`config.mk`:
```
export PLATFORM = asap7
export DESIGN_NAME = queue_flags
export DESIGN_NICKNAME = d
export VERILOG_FILES = /design/src/rtl/dpram_n.sv /design/src/rtl/queue_flags.sv
export SDC_FILE = /design/constraint.sdc
export NUM_CORES = 2
export LEC_CHECK = 0
export BUFFER_PORTS_ARGS = -buffer_cell BUFx3_ASAP7_75t_R
export CORE_ASPECT_RATIO = 0.9
export CORE_MARGIN = 1
export CORE_UTILIZATION = 36
export CORNER = TC
export CTS_CLUSTER_SIZE = 30
export DETAILED_ROUTE_END_ITERATION = 8
export PLACE_DENSITY_LB_ADDON = 0.1
export SYNTH_ARGS = -nofsm -noshare
export SYNTH_HDL_FRONTEND = slang
export SYNTH_SLANG_ARGS = --single-unit
```
`constraint.sdc`:
```
# times in ps, capacitances in fF
create_clock -name clk -period 526 [get_ports clk]
set_clock_uncertainty 10 [all_clocks]
set_input_delay 0 -clock clk [delete_from_list [all_inputs] [get_ports clk]]
set_output_delay 0 -clock clk [all_outputs]
set_load 1 [all_outputs]
```
`src/rtl/dpram_n.sv`:
```
// dpram_n: simple dual-port storage array for queue_flags.
// One synchronous write port and one asynchronous read port, so the array
// maps onto distributed RAM. At LOG_DEPTH = 6 each data bit becomes one
// 64-deep dpram64 primitive.
module dpram_n #(
    parameter int WIDTH     = 32,
    parameter int LOG_DEPTH = 6
) (
    input  logic                 clk,
    input  logic                 we,
    input  logic [LOG_DEPTH-1:0] waddr,
    input  logic [WIDTH-1:0]     wdata,
    input  logic [LOG_DEPTH-1:0] raddr,
    output logic [WIDTH-1:0]     rdata
);
    localparam int DEPTH = 1 << LOG_DEPTH;

    logic [WIDTH-1:0] mem [DEPTH];

    // Write port: store wdata at waddr on the rising edge when enabled.
    always_ff @(posedge clk) begin
        if (we) begin
            mem[waddr] <= wdata;
        end
    end

    // The read port is combinational; the queue relies on this for fall-through.
    assign rdata = mem[raddr];
endmodule

```
`src/rtl/queue_flags.sv`:
```
// queue_flags: first-word-fall-through FIFO with occupancy count and status flags.
// The flags come straight from the registered count. ovf and udf are
// registered one-cycle pulses that mark a push or pop that was dropped.
module queue_flags #(
    parameter int WIDTH       = 32,
    parameter int LOG_DEPTH   = 6,
    parameter int AFULL_LEVEL = 60
) (
    input  logic                 clk,
    input  logic                 rst,
    input  logic [WIDTH-1:0]     din,
    input  logic                 wr_en,
    input  logic                 rd_en,
    output logic [WIDTH-1:0]     dout,
    output logic                 empty,
    output logic                 full,
    output logic                 almost_full,
    output logic [LOG_DEPTH:0]   count,
    output logic                 ovf,
    output logic                 udf
);
    localparam int DEPTH = 1 << LOG_DEPTH;
    localparam logic [LOG_DEPTH:0] DEPTH_CNT = (LOG_DEPTH+1)'(DEPTH);
    localparam logic [LOG_DEPTH:0] AFULL_CNT = (LOG_DEPTH+1)'(AFULL_LEVEL);

    // Reject illegal parameter combinations when the design is elaborated.
    if (WIDTH < 1) begin : g_bad_width
        $error("queue_flags: WIDTH must be at least 1");
    end
    if (LOG_DEPTH < 2 || LOG_DEPTH > 10) begin : g_bad_log_depth
        $error("queue_flags: LOG_DEPTH must be in 2..10");
    end
    if (AFULL_LEVEL < 1 || AFULL_LEVEL > DEPTH) begin : g_bad_afull
        $error("queue_flags: AFULL_LEVEL must be in 1..DEPTH");
    end

    logic [LOG_DEPTH-1:0] ra;
    logic [LOG_DEPTH-1:0] wa;
    logic                 push;
    logic                 pop;

    // When the queue is full, a simultaneous pop frees a slot, so the push is
    // still accepted. Both requests are ignored while rst is high.
    assign push = !rst && wr_en && (!full || rd_en);
    assign pop  = !rst && rd_en && !empty;

    assign empty       = (count == '0);
    assign full        = (count == DEPTH_CNT);
    assign almost_full = (count >= AFULL_CNT);

    dpram_n #(
        .WIDTH     (WIDTH),
        .LOG_DEPTH (LOG_DEPTH)
    ) u_ram (
        .clk   (clk),
        .we    (push),
        .waddr (wa),
        .wdata (din),
        .raddr (ra),
        .rdata (dout)
    );

    // Advance the pointers and count, and register the drop pulses.
    always_ff @(posedge clk) begin
        if (rst) begin
            ra    <= '0;
            wa    <= '0;
            count <= '0;
            ovf   <= 1'b0;
            udf   <= 1'b0;
        end else begin
            if (push) begin
                wa <= wa + 1'b1;
            end
            if (pop) begin
                ra <= ra + 1'b1;
            end
            if (push && !pop) begin
                count <= count + 1'b1;
            end else if (pop && !push) begin
                count <= count - 1'b1;
            end
            ovf <= wr_en && !push;
            udf <= rd_en && !pop;
        end
    end
endmodule

```
==> results.ini <==
[placed_design]
place.port_buffers=79
dpl_cell_area_mm2=0.00138
hpwlAfterDp_mm=24.0
gp_routability_congestion=0.557

[outcome]
failed_checks=setup timing
run_status=finished with violations

[critical_path]
crit_chain=BUFx6f, BUFx12f, BUFx24, OA211x2, AOI211x1, OR4x1, AND3x4, OA211x2, BUFx3
critical_path_class=reg2out
max_stage_delay_cell_worst_path=OA211x2_ASAP7_75t_R
critPathLaunchType=register
timing.critical_path.to_type=output port
crit_path_max_fanout=46
cp.required_ps=516
cp_data_arrival_time_ps=561
timing.critical_path.buf_inv=4
worst_path_most_repeated_cell=OA211x2_ASAP7_75t_R
cpLargestDelayFamily=compound AO/OA/AOI/OAI gates
cp_slowest_stage_delay_ps=82

[sta]
maxSlewHeadroom=0.132
final-hold-violation-count=0
rsz_0062_raised_after_global_routing=true
max_slew.worst_pin.slew_ps=278
setup_slack_ps=-45.0
drv_slew=0
fin_setup_tns_ps=-951
layout_worst_path_cycle_share=1.09
setup_viols_final=32
max_freq_mhz=1750
finalWorstPathRequiredPeriod_ps=571

[finish]
final_design_area_no_fill_mm2=0.00151
flow.area_growth_from_synthesis_pct=8.14
final_layout_size_suffix_gt1_frac=0.292
diodes=0
nNetsFinal=10800

[floorplan]
chipHeight_um=61.1
boundaryPins=80
start_util=0.361
die_ar_mm2=0.00413
floorplan.rows=218
die_width_um=67.6
core-area_mm2=0.00386

[route]
drt_via_density=8.53
route.detailed.drc=0
wl_mm=42.7
vias=98400
drtIter0Drc=2053
route.antenna.remaining_nets=0
drt_first_pass_iters=4
route.detailed.wl_per_inst_um=3.70

[yosys]
synth-compound-area-share=0.252
synthesis.instances=10800
yosysUniqueCellTypes=42
synth_area_per_cell_um2=0.129
net_count_after_synthesis=10800
post_synth_and_or_nand_nor_area_fraction=0.228
synth_area_leader_cell=DFFHQNx1_ASAP7_75t_R
async_flop_share=0
postSynth.topFlopCell=DFFHQNx1_ASAP7_75t_R
yosysSeqAreaShare=0.434
synth_most_common_cell=DFFHQNx1_ASAP7_75t_R
synth_adder_area_share=0.000146
synth_xor_xnor_area_share=0.000920
yosys-top-cells-area=DFFHQNx1_ASAP7_75t_R, NOR2x1_ASAP7_75t_R, AO21x1_ASAP7_75t_R, OA211x2_ASAP7_75t_R, NAND2x1_ASAP7_75t_R
flop_and_latch_count_out_of_synthesis=2075
post_synthesis_cell_area_mm2=0.00139
yosys_warnings=1
synth_largest_type_area_fraction=0.434
netlist_top_cells_count=DFFHQNx1_ASAP7_75t_R, NOR2x1_ASAP7_75t_R, AO21x1_ASAP7_75t_R
combinational_family_with_the_most_area_after_synthesis=compound AO/OA/AOI/OAI gates

[power_and_ir_drop]
power_density_mw_per_mm2=7800
clockPowerShare=0.383
p_leak_uw=1.49
switching_power_uw=2940
worst_ir_drop_vdd_v=0.00405
power.share.switching=0.250
p_comb_frac=0.177
seq_power_share=0.441
power_report.internal_total_uw=8820

[clocking]
cts_made_buffers=121
clk-insertion-delay-late_ps=133
cts_num_sinks=2075
cts_root_buf=BUFx16f_ASAP7_75t_R
cts.clk_slew.worst_paths_ps=15
cts_tree=built
clockBufferDepth=4
cts.htree.levels=3

[global_routing]
grt_max_degree=93
number_of_global_route_vias_before_repair=82500
global_route_wire_length_before_repair_mm=57.2
groute.usage.overall=0.116
grt.overflow.total=0

[job]
maxCapViolCount=0

[min_path]
worstHoldPathType=in2reg

## placed cells by master (no fill, tap or decap), types with 169 or more instances in the layout
cell type,n
BUFx2_ASAP7_75t_R,263
BUFx6f_ASAP7_75t_R,169
AND2x2_ASAP7_75t_R,190
OA211x2_ASAP7_75t_R,837
OR4x1_ASAP7_75t_R,183
BUFx3_ASAP7_75t_R,289
AO21x1_ASAP7_75t_R,1569
AO21x2_ASAP7_75t_R,640
NAND2x1_ASAP7_75t_R,848
NOR2x1_ASAP7_75t_R,2022
DFFHQNx1_ASAP7_75t_R,2071
INVx1_ASAP7_75t_R,697
## flip-flops by register name, indices dropped and copies added, names as in the netlist, named ones only
name,cells
u_ram.mem,2048
wa,6
count,7
ra,6
ovf,1
udf,1
## final timing paths
path,start,endpoint,slack [ps],depth (start not counted)
setup / recovery,register,dout[22],-45,9
hold reg to reg,ra[3],register,54,2
setup reg to reg,count[4],u_ram.mem[11][17],44,8
hold / removal,din[16],u_ram.mem[0][16],22,8
## stage by stage
step | total power, uW | worst slack (ps) | std cells | hold WS (ps) | utilization
after floorplan | 6760 | 82.5 | 10800 | -8.15 | -
after global placement | 7060 | 54.0 | 10900 | 12.1 | 0.357
after detailed placement | 7070 | 58.3 | 10900 | 12.7 | 0.357
after CTS | 11700 | -57.5 | 11400 | 0.0212 | 0.386
after global routing | 12000 | -66.9 | 11500 | 16.0 | 0.391
final | 11800 | -45.0 | 11500 | 22.4 | 0.391
## tightest hold or removal path, cell delays in order
cell and delay (ps):
BUFx2_ASAP7_75t_R 15, BUFx2_ASAP7_75t_R 17, BUFx2_ASAP7_75t_R 17, BUFx2_ASAP7_75t_R 17, BUFx3_ASAP7_75t_R 16, BUFx2_ASAP7_75t_R 17, BUFx2_ASAP7_75t_R 35, AO21x1_ASAP7_75t_R 35
## cell families after synthesis
kind of cell,Yosys count
flops,2075
xor+xnor,8
simple gates,3563
buf+inv,1754
compound gates,3411
fa+ha+maj,1
## power by group through the flow
stage / sequential [uW] / clock (uW) / combinational [uW]
6_report: 5180 / 4500 / 2080
5_1_grt: 5190 / 4680 / 2170
4_1_cts: 5190 / 4540 / 1950
3_5_place_dp: 5330 / 0 / 1740
3_3_place_gp: 5330 / 0 / 1730
2_1_floorplan: 5310 / 0 / 1450
## repair_timing
action	in CTS	in global routing
setup buffers	50	57
endpoints found under the hold margin	2075	0
pin swaps	79	97
gates cloned	36	32
setup endpoints to repair	32	32
hold buffers	265	0
## per-layer routing
metal | track usage | up-vias | wire, um
M1 | - | 35900 | -
M2 | 0.303 | 57100 | 19000
M3 | 0.230 | 5047 | 19800
M4 | 0.0168 | 359 | 3090
M5 | 0.0141 | 2 | 702
M6 | 0 | 0 | 3
M7 | 0 | - | 0
## layout make-up
type | instances | area (um2)
Sequential cell | 2075 | 605
Inverter | 705 | 31.5
Timing Repair Buffer | 896 | 112
Multi-Input combinational cell | 6984 | 673
Fill cell | 17900 | 2350
Clock inverter | 20 | 1.78
Tap cell | 656 | 19.1
Timing Repair inverter | 2 | 0.233
Clock buffer | 195 | 65.3
Power figures use the tool's default switching activity.
